[src/rtl/vga_reg_ctrl.sv]
// vga_reg_ctrl: dual-master (CPU / SPU) write port onto three display
// registers. Writes land in shadow registers; vga_data_1..3 either follow the
// shadows at once (commit_mode=0) or are copied from them on the next vertical
// sync rising edge (commit_mode=1).
//
// Ports:
//   clk, rst             clock, asynchronous active-high reset
//   cpu_req/addr/wdata   CPU write request (held until cpu_ack)
//   cpu_ack              one-cycle CPU acknowledge
//   spu_req/addr/wdata   SPU write request (held until spu_ack)
//   spu_ack              one-cycle SPU acknowledge
//   frame_sync           vertical-sync level, synchronous to clk
//   commit_mode          0 = immediate, 1 = frame-synchronous update
//   vga_data_1..3        committed display words
//   pending              shadows hold uncommitted data
//   err_addr             pulse with an ack whose address matched no register
//   commit_cnt           number of frame commits performed (wraps)
module vga_reg_ctrl #(
    parameter logic [31:0] VGA_BASE = 32'h0000_FF00
) (
    input  logic        clk,
    input  logic        rst,
    input  logic        cpu_req,
    input  logic [31:0] cpu_addr,
    input  logic [31:0] cpu_wdata,
    output logic        cpu_ack,
    input  logic        spu_req,
    input  logic [31:0] spu_addr,
    input  logic [31:0] spu_wdata,
    output logic        spu_ack,
    input  logic        frame_sync,
    input  logic        commit_mode,
    output logic [31:0] vga_data_1,
    output logic [31:0] vga_data_2,
    output logic [31:0] vga_data_3,
    output logic        pending,
    output logic        err_addr,
    output logic [15:0] commit_cnt
);

    typedef enum logic [1:0] {CLEAN, DIRTY, COMMIT} state_t;

    state_t      state, state_nxt;
    logic        last_spu;      // 1 when the SPU won the most recent grant
    logic        fs_prev;
    logic [31:0] shadow [3];
    logic [31:0] vga_q  [3];

    logic        cpu_elig, spu_elig, grant_cpu, grant_spu, granted;
    logic [31:0] wr_addr, wr_data, wr_off;
    logic [2:0]  wr_sel;
    logic        wr_hit, fs_rise, commit_copy;

    // An acked requester is still holding req during its ack cycle; masking
    // it here keeps the same request from being granted twice.
    always_comb begin
        cpu_elig  = cpu_req & ~cpu_ack;
        spu_elig  = spu_req & ~spu_ack;
        grant_cpu = cpu_elig & (~spu_elig | last_spu);
        grant_spu = spu_elig & ~grant_cpu;
        granted   = grant_cpu | grant_spu;
        wr_addr   = grant_cpu ? cpu_addr  : spu_addr;
        wr_data   = grant_cpu ? cpu_wdata : spu_wdata;
        wr_off    = wr_addr - VGA_BASE;
        wr_sel[0] = granted & (wr_off == 32'd0);
        wr_sel[1] = granted & (wr_off == 32'd4);
        wr_sel[2] = granted & (wr_off == 32'd8);
        wr_hit    = |wr_sel;
        fs_rise   = frame_sync & ~fs_prev;
    end

    always_comb begin
        state_nxt   = state;
        commit_copy = 1'b0;
        case (state)
            CLEAN: begin
                if (wr_hit && commit_mode)
                    state_nxt = DIRTY;
            end
            DIRTY: begin
                // Leaving frame-synchronous mode flushes without waiting for sync.
                if (fs_rise || !commit_mode)
                    state_nxt = COMMIT;
            end
            COMMIT: begin
                commit_copy = 1'b1;
                // A write landing on the copy edge is not in the copied values,
                // so it leaves fresh uncommitted data behind.
                state_nxt   = (wr_hit && commit_mode) ? DIRTY : CLEAN;
            end
            default: state_nxt = CLEAN;
        endcase
    end

    always_ff @(posedge clk or posedge rst) begin
        if (rst) begin
            state      <= CLEAN;
            last_spu   <= 1'b1;
            fs_prev    <= 1'b0;
            cpu_ack    <= 1'b0;
            spu_ack    <= 1'b0;
            err_addr   <= 1'b0;
            commit_cnt <= 16'h0000;
            for (int k = 0; k < 3; k++) begin
                shadow[k] <= 32'h0;
                vga_q[k]  <= 32'h0;
            end
        end else begin
            state    <= state_nxt;
            fs_prev  <= frame_sync;
            cpu_ack  <= grant_cpu;
            spu_ack  <= grant_spu;
            err_addr <= granted & ~wr_hit;
            if (granted)
                last_spu <= grant_spu;
            if (commit_copy)
                commit_cnt <= commit_cnt + 16'd1;
            for (int k = 0; k < 3; k++) begin
                // Copy first; an immediate-mode write to the same word wins.
                if (commit_copy)
                    vga_q[k] <= shadow[k];
                if (wr_sel[k]) begin
                    shadow[k] <= wr_data;
                    if (!commit_mode)
                        vga_q[k] <= wr_data;
                end
            end
        end
    end

    assign pending    = (state != CLEAN);
    assign vga_data_1 = vga_q[0];
    assign vga_data_2 = vga_q[1];
    assign vga_data_3 = vga_q[2];

endmodule

[config.mk]
export PLATFORM = asap7
export DESIGN_NAME = vga_reg_ctrl
export DESIGN_NICKNAME = d
export VERILOG_FILES = /design/src/rtl/vga_reg_ctrl.sv
export SDC_FILE = /design/constraint.sdc
export NUM_CORES = 1
export LEC_CHECK = 0
export ABC_AREA = 1
export BUFFER_PORTS_ARGS = -buffer_cell BUFx2_ASAP7_75t_R
export CELL_PAD_IN_SITES_DETAIL_PLACEMENT = 1
export CELL_PAD_IN_SITES_GLOBAL_PLACEMENT = 2
export CORE_UTILIZATION = 38
export CORNER = TC
export DETAILED_ROUTE_END_ITERATION = 8
export GPL_ROUTABILITY_DRIVEN = 1
export GPL_TIMING_DRIVEN = 1
export PLACE_DENSITY_LB_ADDON = 0.2
export SYNTH_ARGS = -nofsm -noshare
export SYNTH_HDL_FRONTEND = slang
export SYNTH_SLANG_ARGS = --single-unit
[constraint.sdc]
# times in ps, capacitances in fF
create_clock -name clk -period 1200 [get_ports clk]
set_input_delay 180 -clock clk [delete_from_list [all_inputs] [get_ports clk]]
set_output_delay 180 -clock clk [all_outputs]
set_load 0.5 [all_outputs]
## Word level (Yosys, flattened, before mapping)

Index checks and enable logic that the tools add are counted.

- Register bits: 215
- Output and inout port bits: 116

- $add $sub $neg: 2
- Equality and inequality tests: 6
- Mux-type cells: 16
- Bitwise logic cells: 17
- Reductions and logical operators: 8

Operators with widths:

| kind | count |
|---|---|
| $mux W32 | 11 |
| $eq A32 B3 Y1 const B | 1 |
| $eq A32 B4 Y1 const B | 1 |
| $logic_not A32 Y1 | 1 |
| $sub A32 B16 Y32 const B | 1 |
| $add A16 B1 Y16 const B | 1 |
| $and A1 B1 Y1 | 9 |
| $not A1 Y1 | 6 |
| $pmux W2 S3 | 1 |
| $mux W2 | 2 |
| $ne A2 B2 Y1 const B | 2 |
| $reduce_or A3 Y1 | 1 |
| $eq A2 B1 Y1 const B | 1 |
| $eq A2 B2 Y1 const B | 1 |
| $logic_not A2 Y1 | 1 |
| $mux W1 | 2 |
| $or A1 B1 Y1 | 2 |
| $reduce_and A2 Y1 | 1 |
| $reduce_bool A2 Y1 | 1 |
| $logic_and A1 B1 Y1 | 1 |
| $logic_not A1 Y1 | 1 |
| $logic_or A1 B1 Y1 | 1 |

## Longest topological paths before layout

Gate-level depths: netlist of run 1.

- Word-level depth: 13
- Depth in mapped cells: 20
- Mapped depth without buffers: 17

## Worst setup path before layout of run 1

No wires, ideal clock.

- Path kind: input port to flip-flop
- Start point: in cpu_req
- End point: reg vga_q (netlist bit vga_data_1[25])
- Setup time: 20.6 ps
- Data arrival time: 546.0 ps
- Path slack: 633.5 ps
- Stages: 16
- Cells stage by stage: NAND2x2 > AOI21x1 > BUFx6f > NAND2x1 > NAND2x1 > NAND2x2 > NOR2x2 > AO21x1 > NAND3x1 > NOR2x1 > NAND2x2 > NOR3x2 > AOI21x1 > BUFx12f > NAND2x1 > NAND2x2

- Word-level cells in the longest chain between the ends: 7
- Elaborated cells on any way between the ends: 12

Ends and longest elaborated chain:

| element | RTL line | text |
|---|---|---|
| start: declaration | 23 | `input logic cpu_req,` |
| $and A1 B1 Y1 * | 57 | `cpu_elig = cpu_req & ~cpu_ack;` |
| $and A1 B1 Y1 * | 59 | `grant_cpu = cpu_elig & (~spu_elig \| last_spu);` |
| $mux W32 or $not A1 Y1 (tied branches) | 62, 60 |  |
| $sub A32 B16 Y32 or $and A1 B1 Y1 (tied branches) | 64, 60 |  |
| $logic_not A32 Y1 or $or A1 B1 Y1 (tied branches) | 65, 61 |  |
| $and A1 B1 Y1 | 65 | `wr_sel[0] = granted & (wr_off == 32'd0);` |
| $mux W32 * | 122 | `if (wr_sel[k]) begin` |
| end signal: indexed assignment | 121 | `vga_q[k] <= shadow[k];` |
| end signal: indexed assignment | 125 | `vga_q[k] <= wr_data;` |
| end: declaration | 47 | `logic [31:0] vga_q [3];` |

Every way passes the cells marked *; elsewhere a longest branch is shown, timed or not.
A chain may end at the register's enable or synchronous reset.

## Worst setup path in the final report of run 1

- Start point: in spu_req
- End point: reg shadow[22] in the netlist's numbering

- Word-level cells in the longest chain between the ends: 8
- Elaborated cells on any way between the ends: 12

Ends and longest elaborated chain:

| element | RTL line | text |
|---|---|---|
| start: declaration | 27 | `input logic spu_req,` |
| $and A1 B1 Y1 * | 58 | `spu_elig = spu_req & ~spu_ack;` |
| $not A1 Y1 | 59 |  |
| $or A1 B1 Y1 | 59 |  |
| $and A1 B1 Y1 | 59 |  |
| $mux W32 or $not A1 Y1 (tied branches) | 62, 60 |  |
| $sub A32 B16 Y32 or $and A1 B1 Y1 (tied branches) | 64, 60 |  |
| $eq A32 B4 Y1 or $or A1 B1 Y1 (tied branches) | 67, 61 |  |
| $and A1 B1 Y1 | 67 | `wr_sel[2] = granted & (wr_off == 32'd8);` |
| end signal: indexed assignment | 123 | `shadow[k] <= wr_data;` |
| end: declaration | 46 | `logic [31:0] shadow [3];` |

Marks and branches as above.

==> qor.csv, run 1 <==
stage,metric,value,unit
routing,via_per_inst,7.088,
timing,drv_slew,0,
timing,max_slew_margin,0.07031,
critical_path,cp.arrival,906,ps
timing,skew,8.898,ps
critical_path,slowest_delay,128,ps
layout,utilization,0.4329,
clocking,cts-root-buf,BUFx8,
power_and_ir_drop,p_leak,0.1868,uW
floorplan,num_rows,88,
grt,grt_pass1_vias,14910,
critical_path,cp.required,1273,ps
flow_run,max_cap_violations,0,
layout,fill_cells,3718,
layout,finalNonFillerCells,2205,
logic_synthesis,synth-seq-area-share,0.3767,
floorplan,die_w,25.86,um
hold_path,min_path_type,flip-flop to flip-flop,
grt,grt-ovfl-total,0,
floorplan,start_util,0.3824,
timing,period_minus_slack,833.1,ps
layout,drive_gt1_frac,0.2587,
clocking,clk_path_buf_depth,3,
power_and_ir_drop,power_density,2063,nW/um^2
logic_synthesis,syn-cell-area,216.4,sq um
critical_path,cp-end-kind,flip-flop,
routing,dr.pass1.iters,3,
layout,syn_to_final_growth,13.21,%
power_and_ir_drop,p_int,331.9,uW
routing,drtIter0Drc,254,
timing,setup-violations-final,0,
clocking,insertion_delay,86,ps
clocking,cts.reportedPaths.clkPinSlew,19,ps
power_and_ir_drop,combPwrFrac,0.255,
critical_path,crit_top_cell,OA21x2,
timing,fmax,1200,MHz
layout,multi_input_area,113.4,sq um
clocking,cts_hold_buffers,0,
clocking,cts_setup_buffers,0,
critical_path,crit_chain,BUFx2 -> AND2x4 -> AOI21x1 -> BUFx6f -> OA21x2 -> INVx3 -> AND3x1 -> BUFx3 -> INVx1 -> OA21x2 -> NOR2x1,
critical_path,slowest_stage,INVx1,
layout,nets,2154,
routing,drt-total-wl,5497,um
grt,grt_usage,0.09700,
power_and_ir_drop,worst_ir_drop_vdd,0.0008580,V
layout,seq_area,81.50,sq um
placed_design,dp_hpwl,3686,um
timing,whs,55.90,ps
logic_synthesis,yosys_warnings,1,
clocking,post_cts_resized,0,
placed_design,gp_congestion,0.5649,
floorplan,io_pins,250,
placed_design,placedCellCount,2179,
power_and_ir_drop,switchingPower,173.3,uW
grt,grt_pass1_wl,8349,um
clocking,clock-sinks,215,
routing,drtAntennaViolNets,0,
routing,drc,0,
timing,rsz0062_at_grt,no,
clocking,cts_tree,done,
floorplan,die_y,25.86,um
layout,n_antenna_cell,0,
critical_path,critical_path.max_fanout,79,
power_and_ir_drop,power.total,505.4,uW
status,status,completed,
timing,hold_viol,0,
timing,worst_slew_pin_slew,297.5,ps
timing,post-route-period-util,0.6942,
floorplan,core_area,565.8,sq um
power_and_ir_drop,switching_share,0.3430,
logic_synthesis,synth_area_per_cell,0.1316,sq um
logic_synthesis,synth_cell_types,31,
power_and_ir_drop,seqPwrFrac,0.400,
critical_path,critical_path.startpoint_type,primary input,
grt,grt_start_max_net_pins,130,
logic_synthesis,async_flop_share,1.000,
floorplan,dieArea,668.8,sq um
critical_path,critical_path_class,primary input to flip-flop,
routing,vias,15630,
timing,fin_tns_setup,0,ps
routing,routedWlPerCell,2.493,um
clocking,numCtsBuffers,15,
placed_design,io_buffers,249,
logic_synthesis,ys.flop_type,DFFASRHQNx1,
clocking,htree_levels,1,
logic_synthesis,syn_inst,1644,
power_and_ir_drop,p_clk_frac,0.345,
logic_synthesis,ys_seq_elements,215,
critical path: cells and delay by family:
kind | cells | cell delay [ps]
AO/OA/AOI/OAI | 3 | 215
buffers and inverters | 5 | 330
AND/OR/NAND/NOR | 3 | 72
synth_stat cells (all sizes together), types with 3 or more instances:
cell         n  area, sq um
AND2        15        1.371
AND3       105        9.185
AND5         3       0.3499
AO21        15        1.312
AOI21      134        15.63
BUF        120        11.50
DFFASRHQN  215        81.50
INV        226        9.914
NAND2      231        23.12
NAND3       13        2.479
NOR2       197        17.70
NOR3        70        11.49
OA21       132        13.47
OAI21       45        5.249
OR3         99        8.661
OR4          3       0.3062
XOR2        17        2.726
power by group through the flow:
stage	Clock [uW]	Sequential, uW	Combinational [uW]
3_5_place_dp	0	207	130
4_1_cts	177	202	130
3_3_place_gp	0	206	129
2_1_floorplan	0	208	95.9
5_1_grt	184	202	136
6_report	175	202	129
flip-flops by register name, indices dropped and copies added (netlist names):
register	count
commit_cnt	16
cpu_ack	1
err_addr	1
fs_prev	1
last_spu	1
shadow	96
spu_ack	1
state	2
vga_data_1	32
vga_data_2	32
vga_data_3	32
layout by cell type (no fill, tap or decap), types with 14 or more instances in the layout:
| cell | instances |
|---|---|
| AND2x2 | 14 |
| AND3x1 | 105 |
| AOI21x1 | 134 |
| OAI21x1 | 45 |
| DFFASRHQNx1 | 215 |
| XOR2x2 | 17 |
| OR3x1 | 99 |
| OA21x2 | 132 |
| NAND2x2 | 50 |
| AO21x1 | 14 |
| NOR3x1 | 68 |
| NOR2x1 | 189 |
| TIEHIx1 | 215 |
| INVx1 | 221 |
| NAND2x1 | 181 |
| BUFx2 | 252 |
through the flow:
| stage | area (sq um) | worst slack [ps] |
|---|---|---|
| 2_1_floorplan | 225.7 | 203.7 |
| 5_1_grt | 245.0 | 359.8 |
| 4_1_cts | 245.0 | 409.7 |
| 3_3_place_gp | 239.3 | 325.9 |
| 3_5_place_dp | 239.3 | 315.8 |
| 6_report | 245.0 | 366.9 |
logic make-up after synthesis:
family                    Yosys count  synth area share
buffers and inverters             346           0.09898
DFF                               215            0.3767
xor gates and xnor gates           17           0.01260
other                               1         0.0002021
and+or+nand+nor                   737            0.3455
AOI/OAI and AO/OA                 328            0.1660
worst paths after layout:
check                                     from        endpoint  slack, ps  cells past startpoint
min in group asynchronous                  rst   vga_data_3[9]        116                      2
worst max register to register         cpu_ack      shadow[22]        400                     10
max in group asynchronous                  rst        last_spu        792                      3
worst max-delay path                   spu_req      shadow[22]        367                     11
worst min register to register  vga_data_2[15]  vga_data_2[15]         56                      1
worst min-delay path            vga_data_2[15]  vga_data_2[15]         56                      1
layer usage:
layer	track usage	vias up	part of all wire	routed length (um)
M1	-	5759	-	-
M2	0.2357	8961	0.42	2294
M3	0.1935	717	0.48	2636
M4	0.02299	191	0.068	372
M5	0.02190	2	0.035	190
M6	0	0	0.00036	2
M7	0	-	0	0
final cells by class:
cell class	instances	area share
Tie cell	215	0.03839
Multi-Input combinational cell	1082	0.4631
Clock buffer	21	0.02101
Sequential cell	215	0.3327
Tap cell	176	0.02095
Inverter	226	0.04095
Clock inverter	5	0.002143
Timing Repair Buffer	265	0.08077
Power figures use the tool's default switching activity.
==> run 2, diff against run 1 <==
CORE_UTILIZATION = 35   (was 38)
clock period = 740 ps   (was 1200 ps; I/O delays follow)
==> run 2 against run 1 <==
Effect of this change: first-iteration DRC count is 31% lower; global-route usage is 0.55 points lower; die area is 7.9% higher; final cell count increased by 0.50%; worst setup slack got worse by 210 ps; clock power increased by 59%; largest power group unchanged.
==> qor.csv, run 2 (synthesis gave the netlist of run 1 again) <==
stage,metric,value,unit,change
floorplan,die_w,26.86,um,+3.9%
timing,post-route-period-util,0.7846,,
layout,finalNonFillerCells,2216,,+0.50%
power_and_ir_drop,power.total,816.8,uW,+62%
critical_path,critical_path_class,flip-flop to flip-flop,,
clocking,numCtsBuffers,15,,unchanged
grt,grt_pass1_wl,8498,um,+1.8%
critical_path,critical_path.startpoint_type,flip-flop,,
timing,hold_viol,0,,unchanged
hold_path,min_path_type,primary input to flip-flop,,
critical_path,slowest_stage,DFFASRHQNx1,,
timing,period_minus_slack,580.6,ps,
timing,rsz0062_at_grt,no,,
critical_path,cp-end-kind,flip-flop,,
routing,dr.pass1.iters,4,,+1
critical_path,crit_top_cell,NOR2x2,,
critical_path,critical_path.max_fanout,34,,-57%
timing,drv_slew,0,,unchanged
placed_design,dp_hpwl,3743,um,+1.6%
status,status,completed,,
floorplan,io_pins,250,,unchanged
layout,drive_gt1_frac,0.2606,,+0.001822
layout,n_antenna_cell,0,,unchanged
routing,drtIter0Drc,175,,-31%
layout,layout_common_cells,"252 x BUFx2, 221 x INVx1, 215 x DFFASRHQNx1, 215 x TIEHIx1, 189 x NOR2x1",,
clocking,cts_tree,done,,
clocking,cts_hold_buffers,0,,unchanged
flow_run,max_cap_violations,0,,unchanged
critical_path,critPathTopFamily,simple AND/OR/NAND/NOR gates,,
routing,drt-total-wl,5595,um,+1.8%
floorplan,start_util,0.3553,,-0.02711
routing,drc,0,,unchanged
clocking,clock-sinks,215,,unchanged
layout,seq_area,81.50,sq um,unchanged
critical_path,slowest_delay,76,ps,-52 ps
grt,grt_start_max_net_pins,100,,-23%
timing,max_slew_margin,0.1516,,+0.08128
layout,syn_to_final_growth,13.74,%,
grt,grt_usage,0.09155,,-0.005453
timing,worst_slew_pin_slew,271.5,ps,-26.01 ps
floorplan,die_y,26.86,um,+3.9%
clocking,cts_setup_buffers,0,,unchanged
routing,routedWlPerCell,2.525,um,+1.3%
critical_path,crit_chain,NAND3x1 -> NAND2x1 -> NOR2x2 -> NOR2x2 -> NAND2x2 -> NOR2x2 -> NAND2x1 -> NOR2x1 -> INVx1 -> OAI21x1 -> NAND3x1 -> NOR3x2 -> INVx3 -> BUFx3 -> OA21x2 -> NOR2x1,,
placed_design,io_buffers,249,,unchanged
critical_path,crit_buf_inv,3,,-2
clocking,cts-root-buf,BUFx8,,
layout,layout_commonest_cell,BUFx2,,
placed_design,gp_congestion,0.5458,,-3.4%
clocking,htree_levels,1,,unchanged
routing,drtAntennaViolNets,0,,unchanged
placed_design,placedCellCount,2192,,+0.60%
critical_path,cp.required,817,ps,-455 ps
floorplan,dieArea,721.7,sq um,+7.9%
power_and_ir_drop,worst_ir_drop_vdd,0.001532,V,+79%
timing,setup-violations-final,0,,unchanged
routing,via_per_inst,6.890,,-2.8%
timing,skew,9.578,ps,+0.6801 ps
critical_path,cp.arrival,658,ps,-248 ps
routing,vias,15270,,-2.3%
floorplan,num_rows,91,,+3.4%
timing,fmax,1722,MHz,
floorplan,core_area,609.0,sq um,+7.6%
power_and_ir_drop,p_leak,0.1894,uW,+1.4%
clocking,insertion_delay,87,ps,about the same
layout,nets,2161,,+0.32%
clocking,clk_path_buf_depth,3,,unchanged
grt,grt_pass1_vias,14830,,-0.55%
grt,grt-ovfl-total,0,,unchanged
layout,multi_input_area,113.4,sq um,unchanged
layout,fill_cells,3873,,+4.2%
layout,largest_register_ffs,96,,unchanged
power_and_ir_drop,power_density,3319,nW/um^2,+61%
layout,regMostFlops,shadow,,
timing,fin_tns_setup,0,ps,unchanged
clocking,cts.reportedPaths.clkPinSlew,17,ps,-2 ps
clocking,post_cts_resized,0,,unchanged
run 2: changes by cell type in the layout (fill, tap and decap cells not counted):
cell,before,now
BUFx10,2,3
BUFx6f,2,11
BUFx8,5,4
INVx3,5,4
BUFx3,13,11
INVx6,2,1
run 2: area by class of cell:
cell class,count,share of cell area
Clock buffer,21,0.02103
Clock inverter,3,0.001244
Inverter,226,0.04088
Multi-Input combinational cell,1082,0.4609
Sequential cell,215,0.3312
Tap cell,182,0.02156
Tie cell,215,0.03821
Timing Repair Buffer,272,0.08501
run 2: power by group:
part | switching [uW] | internal [uW] | total [uW]
registers | 10.3 | 317 | 328
logic | 138 | 72.9 | 211
clock network | 131 | 147 | 278
run 2: final timing paths:
path	startpoint	end	slack, ps	depth (start not counted)
worst max-delay path	last_spu	shadow[6]	159	16
worst min-delay path	frame_sync	fs_prev	26	1
worst max register to register	last_spu	shadow[6]	159	16
worst min register to register	vga_data_2[4]	vga_data_2[4]	56	1
max in group asynchronous	rst	commit_cnt[7]	549	3
min in group asynchronous	rst	vga_data_3[7]	38	2
run 2: metal layers:
layer	track usage	vias to the layer above	routed length (um)
M7	0	-	0
M6	0	0	0
M5	0.01732	0	159
M4	0.03051	159	473
M3	0.1806	753	2632
M2	0.2194	8586	2329
M1	-	5770	-
run 2: stage by stage:
stage | hold slack (ps) | instance area [sq um] | worst slack [ps] | util
finish | 25.60 | 246.1 | 159.4 | 0.4041
global placement | 56.32 | 240.6 | 119.7 | 0.3951
global route | 20.29 | 246.1 | 123.3 | 0.4041
CTS | 21.75 | 246.1 | 156.5 | 0.4041
floorplan | 54.74 | 225.8 | 219.4 | -
detailed placement | 56.61 | 240.6 | 111.1 | 0.3951
